==> config.mk <==
export PLATFORM = asap7
export DESIGN_NAME = tape_driver_flat
export DESIGN_NICKNAME = d
export VERILOG_FILES = /design/src/rtl/tape_driver_if.sv /design/src/rtl/tape_driver.sv /design/src/flat_wrapper.sv
export SDC_FILE = /design/constraint.sdc
export NUM_CORES = 1
export LEC_CHECK = 0
export BUFFER_PORTS_ARGS = -buffer_cell BUFx2_ASAP7_75t_R
export CORE_MARGIN = 1
export CORE_UTILIZATION = 54
export CORNER = TC
export CTS_CLUSTER_DIAMETER = 25
export DETAILED_ROUTE_END_ITERATION = 7
export PLACE_DENSITY = 0.8
export SYNTH_ARGS = -nofsm -noshare
export SYNTH_HDL_FRONTEND = slang
export SYNTH_SLANG_ARGS = --single-unit
export TNS_END_PERCENT = 5
==> constraint.sdc <==
# times in ps, capacitances in fF
create_clock -name clk -period 300 [get_ports clk]
set_input_delay 15 -clock clk [delete_from_list [all_inputs] [get_ports clk]]
set_output_delay 15 -clock clk [all_outputs]
set_load 2 [all_outputs]
==> src/rtl/tape_driver_if.sv <==
// tape_driver_if: command, tape and status signals between tape_driver and its host/tape.
interface tape_driver_if #(parameter int HEAD_W = 3) ();
  localparam int N = 2 ** HEAD_W;
  logic              start;
  logic [1:0]        op;
  logic [1:0]        rd_data;
  logic              mode;
  logic [HEAD_W-1:0] head;
  logic              tape_clr;
  logic [1:0]        wr_data;
  logic              busy;
  logic              done;
  logic [N-1:0]      result;
  logic              overflow;
  modport master (
    input  start, op, rd_data,
    output mode, head, tape_clr, wr_data, busy, done, result, overflow
  );
  modport slave (
    output start, op, rd_data,
    input  mode, head, tape_clr, wr_data, busy, done, result, overflow
  );
endinterface

==> src/rtl/tape_driver.sv <==
// tape_driver: sequences CLEAR / INCR / DUMP / NOP commands over an N-cell 2-bit symbol tape.
module tape_driver #(parameter int HEAD_W = 3) (
  input logic           clk,
  input logic           reset,
  tape_driver_if.master tp
);
  localparam int N = 2 ** HEAD_W;
  localparam logic [1:0] OP_CLR = 2'b00, OP_INCR = 2'b01, OP_DUMP = 2'b10, OP_NOP = 2'b11;
  typedef enum logic [2:0] {IDLE, CLR, RD_REQ, RD_WAIT, WR, DONE} state_t;
  state_t            state_q, state_d;
  logic [1:0]        op_q, op_d;
  logic [HEAD_W-1:0] head_q, head_d;
  logic [1:0]        sym_q, sym_d;
  logic [N-1:0]      result_q, result_d;
  logic              ovf_q, ovf_d;
  logic              last;
  assign last = head_q == HEAD_W'(N - 1);
  always_ff @(posedge clk) begin
    if (!reset) begin
      state_q  <= IDLE;
      op_q     <= OP_NOP;
      head_q   <= '0;
      sym_q    <= 2'b00;
      result_q <= '0;
      ovf_q    <= 1'b0;
    end else begin
      state_q  <= state_d;
      op_q     <= op_d;
      head_q   <= head_d;
      sym_q    <= sym_d;
      result_q <= result_d;
      ovf_q    <= ovf_d;
    end
  end
  always_comb begin
    state_d  = state_q;
    op_d     = op_q;
    head_d   = head_q;
    sym_d    = sym_q;
    result_d = result_q;
    ovf_d    = ovf_q;
    case (state_q)
      IDLE: if (tp.start) begin
        op_d    = tp.op;
        head_d  = '0;
        ovf_d   = tp.op[1] ? ovf_q : 1'b0;
        state_d = tp.op == OP_CLR ? CLR : tp.op == OP_NOP ? DONE : RD_REQ;
      end
      CLR: begin
        head_d  = last ? head_q : head_q + 1'b1;
        state_d = last ? DONE : CLR;
      end
      RD_REQ: state_d = RD_WAIT;
      RD_WAIT: begin
        sym_d = tp.rd_data;
        if (op_q == OP_DUMP) begin
          result_d[head_q] = tp.rd_data[0];
          head_d           = last ? head_q : head_q + 1'b1;
          state_d          = last ? DONE : RD_REQ;
        end else begin
          state_d = WR;
        end
      end
      WR: begin
        // a one becomes zero and carries into the next cell; anything else absorbs the carry
        ovf_d   = sym_q == 2'b01 && last ? 1'b1 : ovf_q;
        head_d  = sym_q == 2'b01 && !last ? head_q + 1'b1 : head_q;
        state_d = sym_q == 2'b01 && !last ? RD_REQ : DONE;
      end
      DONE: begin
        head_d  = '0;
        state_d = IDLE;
      end
      default: state_d = IDLE;
    endcase
  end
  // write strobes are gated by reset so an aborting edge never commits a tape write
  assign tp.mode     = reset && (state_q == CLR || state_q == WR);
  assign tp.tape_clr = reset && state_q == CLR;
  assign tp.wr_data  = state_q == WR && sym_q != 2'b01 ? 2'b01 : 2'b00;
  assign tp.head     = head_q;
  assign tp.busy     = state_q != IDLE;
  assign tp.done     = state_q == DONE;
  assign tp.result   = result_q;
  assign tp.overflow = ovf_q;
endmodule
==> src/flat_wrapper.sv <==
// flat-port wrapper written by rule: the top's interface ports become plain ports
module tape_driver_flat 
#(parameter int HEAD_W = 3)
  (clk, reset, tp_start, tp_op, tp_rd_data, tp_mode, tp_head, tp_tape_clr, tp_wr_data, tp_busy, tp_done, tp_result, tp_overflow);
  tape_driver_if #(.HEAD_W(HEAD_W)) tp_i ();
  input logic clk;
  input logic reset;
  input wire logic [$bits(tp_i.start)-1:0] tp_start;
  input wire logic [$bits(tp_i.op)-1:0] tp_op;
  input wire logic [$bits(tp_i.rd_data)-1:0] tp_rd_data;
  output wire logic [$bits(tp_i.mode)-1:0] tp_mode;
  output wire logic [$bits(tp_i.head)-1:0] tp_head;
  output wire logic [$bits(tp_i.tape_clr)-1:0] tp_tape_clr;
  output wire logic [$bits(tp_i.wr_data)-1:0] tp_wr_data;
  output wire logic [$bits(tp_i.busy)-1:0] tp_busy;
  output wire logic [$bits(tp_i.done)-1:0] tp_done;
  output wire logic [$bits(tp_i.result)-1:0] tp_result;
  output wire logic [$bits(tp_i.overflow)-1:0] tp_overflow;
  assign tp_i.start = tp_start;
  assign tp_i.op = tp_op;
  assign tp_i.rd_data = tp_rd_data;
  assign tp_mode = tp_i.mode;
  assign tp_head = tp_i.head;
  assign tp_tape_clr = tp_i.tape_clr;
  assign tp_wr_data = tp_i.wr_data;
  assign tp_busy = tp_i.busy;
  assign tp_done = tp_i.done;
  assign tp_result = tp_i.result;
  assign tp_overflow = tp_i.overflow;
  tape_driver #(.HEAD_W(HEAD_W)) u_core (.clk(clk), .reset(reset), .tp(tp_i));
endmodule
==> results.sh, run 1 <==
export IMPL_crit_type="register to output pin"
export IMPL_p_leak_uw=0.0175
export IMPL_final_common_cell="BUFx2"
export IMPL_clk_pin_slew_ps=36
export IMPL_ys_ff_latch=19
export IMPL_first_global_vias=1242
export IMPL_crit_path_end_kind="output pin"
export IMPL_synth_simple_area_share=0.288
export IMPL_cts_buffers=3
export IMPL_cp_cell_sequence="BUFx3 -> INVx1 -> AND4x1 -> AO21x1 -> BUFx2"
export IMPL_seq_area_frac_synth=0.349
export IMPL_cts_tree="built"
export IMPL_setup_viol=0
export IMPL_dr_pass1_iters=3
export IMPL_synth_compound_area_frac=0.262
export IMPL_die_y_um=7.42
export IMPL_area_delta_synth_final_pct=20.6
export IMPL_globalplace_congestion=0.485
export IMPL_drc=0
export IMPL_postPlaceCellArea_um2=18.5
export IMPL_nNetsFinal=168
export IMPL_drv_slew=0
export IMPL_grt_usage=0.0685
export IMPL_max_stage_delay_ps=59
export IMPL_grt_pass1_wl_um=515
export IMPL_fin_area_um2=19.1
export IMPL_start_util=0.578
export IMPL_cts_resized=0
export IMPL_finalNonFillerCells=198
export IMPL_ctsHoldBuffers=3
export IMPL_htree_levels=1
export IMPL_synth_area_per_cell_um2=0.120
export IMPL_final_util=0.698
export IMPL_avgViaCountPerCell=6.24
export IMPL_syn_nets=139
export IMPL_power_density_nw_per_um2=10200
export IMPL_synth_xor_area_share=0.0101
export IMPL_max_freq_mhz=4010
export IMPL_drtIter0Drc=16
export IMPL_cap_violations=0
export IMPL_crit_slowest_cell="DFFHQNx1"
export IMPL_crit_family="buffers and inverters"
export IMPL_arrival_ps=235
export IMPL_relSlewSlack=0.777
export IMPL_rsz0062_at_grt="false"
export IMPL_die_area_um2=55.0
export IMPL_yosys_area_share_adder=0
export IMPL_fin_setup_tns_ps=0
export IMPL_skew_ps=4.12
export IMPL_wl_m3_um=146
export IMPL_mostFrequentLayoutCells="29 x BUFx2, 19 x INVx1, 19 x DFFHQNx1"
export IMPL_grt_max_degree=20
export IMPL_core_um2=27.4
export IMPL_synth_cells=132
export IMPL_hold_path_class="input port to register"
export IMPL_layout_drive_gt1_share=0.394
export IMPL_fin_crit_sh=0.832
export IMPL_m2_length_um=108
export IMPL_dpl_cell_count=191
export IMPL_critPathBufInv=3
export IMPL_hpwl_um=228
export IMPL_root_buffer="BUFx2"
export IMPL_num_antenna_cells=0
export IMPL_ios=25
export IMPL_vias=1235
export IMPL_core_rowCount=19
export IMPL_yosys_cell_types_count=24
export IMPL_period_minus_slack_ps=250
export IMPL_tightestPinTransition_ps=71.5
export IMPL_cts_max_path_buffers=2
export IMPL_die_w_um=7.42
export IMPL_clkLatencyLatePin_ps=47
export IMPL_ant_nets=0
export IMPL_peakVddDrop_mv=4.73
export IMPL_required_ps=285
export IMPL_gr_total_overflow=0
export IMPL_finalWirelength_um=291
export IMPL_avgRoutedWirePerCell_um=1.47
export IMPL_wl_m4_um=21
export IMPL_synth_comb_area_leader="simple AND/OR/NAND/NOR gates"
export IMPL_portBuffers=23
export IMPL_cp_max_fo=5
export IMPL_ys_warn_count=1
export IMPL_startpoint_type="register"
export IMPL_clock_sinks=19
export IMPL_hold_viol_final=0
export IMPL_post_cts_setup_buffer_count=0
export IMPL_status="completed"
export IMPL_syn_area_um2=15.9
## cells in the mapped netlist
cell | instances | share of area
OR5x1 | 3 | 0.022
NAND2x1 | 15 | 0.083
AND2x2 | 3 | 0.017
AO22x1 | 1 | 0.0083
INVx2 | 1 | 0.0037
AO21x1 | 10 | 0.055
INVx1 | 19 | 0.052
DFFHQNx1 | 19 | 0.35
OR4x1 | 1 | 0.0064
AOI211x1 | 6 | 0.066
OA21x2 | 2 | 0.013
AND4x1 | 2 | 0.013
OA33x2 | 1 | 0.0092
OR2x2 | 7 | 0.039
AND3x1 | 4 | 0.022
OA211x2 | 13 | 0.096
XNOR2x2 | 1 | 0.010
OR3x1 | 10 | 0.055
BUFx2 | 5 | 0.023
NOR2x1 | 4 | 0.022
BUFx6f | 1 | 0.0092
TIELOx1 | 1 | 0.0028
OAI21x1 | 2 | 0.015
NAND2x2 | 1 | 0.0092
## report_power, final
| part | internal (uW) | switching, uW |
|---|---|---|
| logic | 26.9 | 34.5 |
| clock network | 24.3 | 24.1 |
| registers | 81.3 | 3.29 |
## routing by layer
layer  global-route usage  vias to the layer above  part of all wire
M7                      0                        -                 0
M4                 0.0210                       15             0.072
M1                      -                      510                 -
M6                      0                        0                 0
M2                  0.137                      651              0.37
M5                 0.0288                        0             0.048
M3                  0.145                       59              0.50
## cell type report
type	count	area, um2
clock buffer	4	0.423
fill	162	8.30
inverter	20	0.889
multi-input combinational	86	8.88
sequential	19	5.54
tap	38	1.11
tie	1	0.0437
timing repair buffer	30	2.25
## worst min-delay path, cell delays in order
cell and delay [ps]:
BUFx2 18, NAND2x1 12, NOR2x1 14, AOI211x1 12
## path summary, 6_finish.rpt
check	start	to	slack, ps	cells past startpoint
setup / recovery	u_core.state_q[0]	tp_mode	50	5
hold / removal	tp_start	u_core.tp.overflow	7	4
setup reg to reg	u_core.tp.head[0]	u_core.tp.result[0]	51	5
hold reg to reg	u_core.tp.overflow	u_core.tp.overflow	57	1
## kinds of logic (layout without fill, tap and decap cells)
logic type / after synthesis / in the layout
buf+inv: 26 / 54
simple gates: 50 / 50
flops: 19 / 19
xor+xnor: 1 / 1
other cells: 1 / 1
compound gates: 35 / 35
## through the flow
stage | hold WS (ps) | setup WS, ps | power (uW)
detailed placement | 51.1 | 53.4 | 149
global placement | 49.7 | 53.0 | 148
floorplan | 26.2 | 45.8 | 138
finish | 7.25 | 50.4 | 194
CTS | 7.20 | 50.9 | 195
global route | 5.35 | 42.1 | 201
## sequential cells by signal (all words and copies together), names as in the netlist
signal              flops
u_core.tp.overflow      1
u_core.state_q          3
u_core.op_q             2
u_core.tp.head          3
u_core.sym_q            2
u_core.tp.result        8
(Power assumes the default switching activity.)
==> inputs of run 2 (changes only) <==
Settings changed: CORE_UTILIZATION 54 to 49, PLACE_DENSITY 0.8 to 0.76.
Clock period 300 ps to 205 ps, I/O delays scaled along.
==> run 2 against run 1 <==
  * The flow now finishes with violations (setup timing)
  * Combinational power grew 110%
  * Via count is 8.1% higher
  * Final cell count grew 12%
  * Global-route usage grew 0.41 points
  * Clock skew grew 0.75 ps
  * Largest cell class unchanged
  * Design area increased by 14%
  * Critical path depth rose by 1
==> results.sh, run 2 (synthesis results as in run 1) <==
export IMPL_status="finished, violations left"
export IMPL_violations="setup timing"
export IMPL_pre_cts_slack_ps=-26.8
export IMPL_hold_viol_final=0
export IMPL_grt_pass1_wl_um=553
export IMPL_finalWirelength_um=338
export IMPL_start_util=0.523
export IMPL_holdWs_ps=3.57
export IMPL_tightestPinTransition_ps=64.3
export IMPL_clk_pin_slew_ps=36
export IMPL_r2r_start="u_core.state_q[1]"
export IMPL_die_w_um=7.69
export IMPL_ios=25
export IMPL_core_rowCount=20
export IMPL_first_global_vias=1263
export IMPL_globalplace_congestion=0.507
export IMPL_peakVddDrop_mv=8.60
export IMPL_reg2reg_slack_ps=-31
export IMPL_skew_ps=4.87
export IMPL_vias=1335
export IMPL_dr_pass1_iters=3
export IMPL_core_um2=30.3
export IMPL_cap_violations=0
export IMPL_drv_slew=0
export IMPL_avgViaCountPerCell=6.04
export IMPL_period_minus_slack_ps=246
export IMPL_final_util=0.718
export IMPL_rsz0062_at_grt="true"
export IMPL_startpoint_type="register"
export IMPL_max_freq_mhz=4060
export IMPL_cts_max_path_buffers=2
export IMPL_crit_type="register to output pin"
export IMPL_avgRoutedWirePerCell_um=1.53
export IMPL_area_delta_synth_final_pct=37.2
export IMPL_fin_ws_ps=-41.4
export IMPL_gr_total_overflow=0
export IMPL_arrival_ps=236
export IMPL_die_y_um=7.69
export IMPL_hpwl_um=257
export IMPL_relSlewSlack=0.799
export IMPL_die_area_um2=59.1
export IMPL_hold_path_class="input port to register"
export IMPL_grt_max_degree=20
export IMPL_cts_tree="built"
export IMPL_min_path_cells=3
export IMPL_cts_buffers=3
export IMPL_required_ps=195
export IMPL_power_density_nw_per_um2=14900
export IMPL_setup_viol=21
export IMPL_final_common_cell="BUFx2"
export IMPL_clkLatencyLatePin_ps=47
export IMPL_reg2reg_depth=5
export IMPL_p_total_uw=325
export IMPL_root_buffer="BUFx2"
export IMPL_ant_nets=0
export IMPL_reg2reg_to="u_core.tp.result[7]"
export IMPL_largest_reg_flops=8
export IMPL_nNetsFinal=189
export IMPL_whs_endpoint="u_core.op_q[0]"
export IMPL_cp_max_fo=3
export IMPL_fin_crit_sh=1.20
export IMPL_num_antenna_cells=0
export IMPL_drtIter0Drc=9
export IMPL_hp_start="tp_op[0]"
export IMPL_portBuffers=23
export IMPL_crit_path_end_kind="output pin"
export IMPL_htree_levels=1
export IMPL_layout_drive_gt1_share=0.497
export IMPL_p_leak_uw=0.0223
export IMPL_mostFrequentLayoutCells="27 x BUFx2, 21 x BUFx3, 19 x DFFHQNx1"
export IMPL_clock_sinks=19
export IMPL_grt_usage=0.0726
export IMPL_drc=0
## run 2: cell count changes in the layout (fill, tap and decap cells not counted), sizes merged
| cell | delta |
|---|---|
| BUF | +21 |
## run 2: per-layer routing
| layer | track usage | wire length [um] |
|---|---|---|
| M2 | 0.153 | 125 |
| M3 | 0.146 | 171 |
| M4 | 0.0290 | 29 |
| M5 | 0.0253 | 11 |
| M6 | 0 | 0 |
| M7 | 0 | 0 |
## run 2: power by group
part           internal, uW  switching (uW)  leakage [uW]  total, uW
registers               119            4.07       0.00418        123
logic                  67.7            63.3        0.0176        131
clock network          35.5            35.3      0.000512       70.8
## run 2: worst max-delay path by stage
stage	startpoint	endpoint	depth (start not counted)	slack (ps)
floorplan	u_core.state_q[0]	u_core.tp.result[7]	5	-44
global placement	u_core.state_q[0]	u_core.tp.result[6]	5	-28
detailed placement	u_core.state_q[1]	u_core.tp.result[2]	5	-27
CTS	u_core.state_q[0]	tp_mode	6	-35
global route	u_core.state_q[0]	tp_mode	6	-48
finish	u_core.state_q[0]	tp_mode	6	-41
## run 2: area by class of cell
type                    instances  area (um2)
tie cells                       1      0.0437
well taps                      40        1.17
multi-input cells              86        9.23
inverters                      20       0.904
clock buffers                   4       0.423
fillers                       164        8.56
repair buffers                 51        4.46
flip-flops and latches         19        5.54
## run 2: critical path, stage by stage, from the launching register on
cell and delay (ps):
DFFHQNx1 61, BUFx3 29, INVx2 11, BUFx6f 16
AND4x1 33, AO21x1 20, BUFx3 19
## run 2: metrics by stage
stage,std cells,setup TNS [ps],cell area [um2]
after CTS,219,-509,21.5
after detailed placement,208,-336,19.9
after global routing,221,-673,21.8
final,221,-550,21.8
after floorplan,132,-485,15.9
after global placement,208,-310,19.9
## run 2: timing repair
action,4_1_cts,5_1_grt
resized for setup,12,2
hold buffers,3,1
hold endpoints to repair,3,4
pin swaps,8,11
setup endpoints to repair,21,22
cloned,0,0
setup buffers,4,1
==> inputs of run 3 (changes only) <==
Settings changed: ABC_AREA from default to 1, CORE_UTILIZATION 49 to 56, CTS_CLUSTER_SIZE from default to 8, PLACE_DENSITY 0.76 to 0.8.
Clock period 205 ps to 275 ps, I/O delays scaled along.
==> run 3 against run 2 <==
  * The run now ends clean
  * Via count up 2.7%
  * Synthesized cell count rose by 23%
  * Power shrank 22%
  * Setup slack better by 53 ps
  * Combinational power decreased by 25%
  * First-iteration DRC count is 56% higher
  * Wire length rose by 0.59%
  * Count of clock-buffer cells in the layout unchanged
  * Final cell count increased by 4.1%
  * Highest routed layer unchanged
==> results.sh, run 3 <==
export IMPL_status="completed"
export IMPL_layout_drive_gt1_share=0.330
export IMPL_portBuffers=23
export IMPL_mostFrequentLayoutCells="30 x BUFx2, 23 x INVx1, 19 x DFFHQNx1"
export IMPL_crit_top_cell="NAND2x1"
export IMPL_postPlaceCellArea_um2=22.1
export IMPL_num_antenna_cells=0
export IMPL_finalWirelength_um=340
export IMPL_ios=25
export IMPL_cts_resized=0
export IMPL_max_freq_mhz=3790
export IMPL_hpwl_um=285
export IMPL_min_path_cells=4
export IMPL_power_density_nw_per_um2=11100
export IMPL_final_common_cell="BUFx2"
export IMPL_crit_type="register to output pin"
export IMPL_drtIter0Drc=14
export IMPL_relSlewSlack=0.756
export IMPL_whs_endpoint="u_core.state_q[2]"
export IMPL_max_stage_delay_ps=81
export IMPL_synth_most_common_cell="INVx1"
export IMPL_cap_violations=0
export IMPL_cp_cell_sequence="NAND2x1 -> NOR2x2 -> NAND2x1 -> INVx1 -> BUFx2"
export IMPL_drc=0
export IMPL_vias=1371
export IMPL_grt_max_degree=13
export IMPL_fin_setup_tns_ps=0
export IMPL_required_ps=261
export IMPL_area_delta_synth_final_pct=15.8
export IMPL_grt_usage=0.0728
export IMPL_hold_path_class="input port to register"
export IMPL_core_rowCount=21
export IMPL_hp_start="tp_op[0]"
export IMPL_setup_viol=0
export IMPL_crit_slowest_cell="DFFHQNx1"
export IMPL_syn_nets=169
export IMPL_yosys_area_top_type="DFFHQNx1"
export IMPL_crit_path_end_kind="output pin"
export IMPL_ys_ff_latch=19
export IMPL_gr_total_overflow=0
export IMPL_tightestPinTransition_ps=78.2
export IMPL_largest_reg_flops=8
export IMPL_avgViaCountPerCell=5.96
export IMPL_synthFlopType="DFFHQNx1"
export IMPL_drv_slew=0
export IMPL_seq_area_frac_synth=0.281
export IMPL_period_minus_slack_ps=264
export IMPL_async_flop_share=0
export IMPL_startpoint_type="register"
export IMPL_start_util=0.590
export IMPL_clk_pin_slew_ps=36
export IMPL_dr_pass1_iters=3
export IMPL_ys_warn_count=1
export IMPL_ant_nets=0
export IMPL_cts_buffers=3
export IMPL_cts_max_path_buffers=2
export IMPL_reg2reg_slack_ps=25
export IMPL_hold_viol_final=0
export IMPL_nNetsFinal=196
export IMPL_arrival_ps=250
export IMPL_p_leak_uw=0.0200
export IMPL_core_um2=33.4
export IMPL_die_w_um=7.93
export IMPL_skew_ps=3.45
export IMPL_ys_top_cells_by_count="23 x INVx1, 19 x DFFHQNx1, 18 x AOI21x1"
export IMPL_cts_tree="built"
export IMPL_synth_top_area_share=0.281
export IMPL_htree_levels=1
export IMPL_reg2reg_depth=7
export IMPL_peakVddDrop_mv=6.96
export IMPL_r2r_start="u_core.state_q[2]"
export IMPL_die_y_um=7.93
export IMPL_globalplace_congestion=0.490
export IMPL_first_global_vias=1370
export IMPL_post_cts_setup_buffer_count=0
export IMPL_yosys_cell_types_count=29
export IMPL_avgRoutedWirePerCell_um=1.48
export IMPL_syn_area_um2=19.7
export IMPL_fin_crit_sh=0.958
export IMPL_rsz0062_at_grt="false"
export IMPL_synthTopCellsByArea="DFFHQNx1 28%, AOI21x1 11%, NAND3x1 8.1%"
export IMPL_synth_area_per_cell_um2=0.122
export IMPL_cp_max_fo=8
export IMPL_clkLatencyLatePin_ps=46
export IMPL_grt_pass1_wl_um=576
export IMPL_clock_sinks=19
export IMPL_fin_area_um2=22.8
export IMPL_reg2reg_to="u_core.tp.result[6]"
export IMPL_synth_cells=162
export IMPL_die_area_um2=62.9
export IMPL_root_buffer="BUFx2"
[run 3: per-stage QoR]
step | worst slack [ps] | instances | hold WS [ps] | total power [uW] | utilization
floorplan | 39.8 | 162 | 20.3 | 188 | -
global placement | 32.0 | 222 | 37.8 | 201 | 0.661
detailed placement | 25.0 | 222 | 37.2 | 203 | 0.661
CTS | 11.1 | 230 | 3.01 | 254 | 0.683
global route | 1.60 | 230 | 1.51 | 260 | 0.683
finish | 11.5 | 230 | 3.79 | 253 | 0.683
[run 3: power breakdown]
| part | switching (uW) | internal (uW) | leakage [uW] |
|---|---|---|---|
| clock network | 26.9 | 26.5 | 0.000512 |
| logic | 61.6 | 36.3 | 0.0153 |
| registers | 9.76 | 91.8 | 0.00418 |
[run 3: logic make-up after synthesis]
kind of cell,Yosys count,synth area share
buffers and inverters,38,0.116
AND/OR/NAND/NOR,58,0.325
flip-flops,19,0.281
other,1,0.00222
XOR/XNOR,3,0.0244
AO/OA/AOI/OAI,43,0.251
[run 3: critical path, delay by kind of cell (launching register included)]
kind                   cells  cell delay [ps]
buffers and inverters      2               33
AND/OR/NAND/NOR            3               88
flip-flops                 1               81
[run 3: worst max path at each step]
stage | from | to | slack (ps) | depth (start not counted)
detailed placement | u_core.state_q[2] | u_core.tp.result[7] | 25 | 7
finish | u_core.state_q[0] | tp_wr_data[0] | 11 | 5
floorplan | u_core.state_q[2] | u_core.tp.result[7] | 40 | 6
global placement | u_core.state_q[2] | u_core.tp.result[7] | 32 | 7
global route | u_core.state_q[0] | tp_wr_data[0] | 2 | 5
CTS | u_core.state_q[2] | tp_mode | 11 | 5
[run 3: final cells by class]
type	count	area [um2]
Timing Repair Buffer	31	2.32
Clock buffer	4	0.423
Tie cell	1	0.0437
Multi-Input combinational cell	104	11.8
Tap cell	42	1.22
Sequential cell	19	5.54
Fill cell	181	10.6
Inverter	29	1.41
[run 3: what timing repair did]
action	in CTS	in global routing
setup endpoints to repair	0	0
hold buffers	4	0
hold endpoints to repair	3	0
[run 3: layer usage]
metal	vias up	routed length [um]	global-route usage
M5	0	17	0.0229
M1	562	-	-
M4	18	23	0.0255
M2	733	129	0.156
M3	58	169	0.150
M6	0	0	0
M7	-	0	0
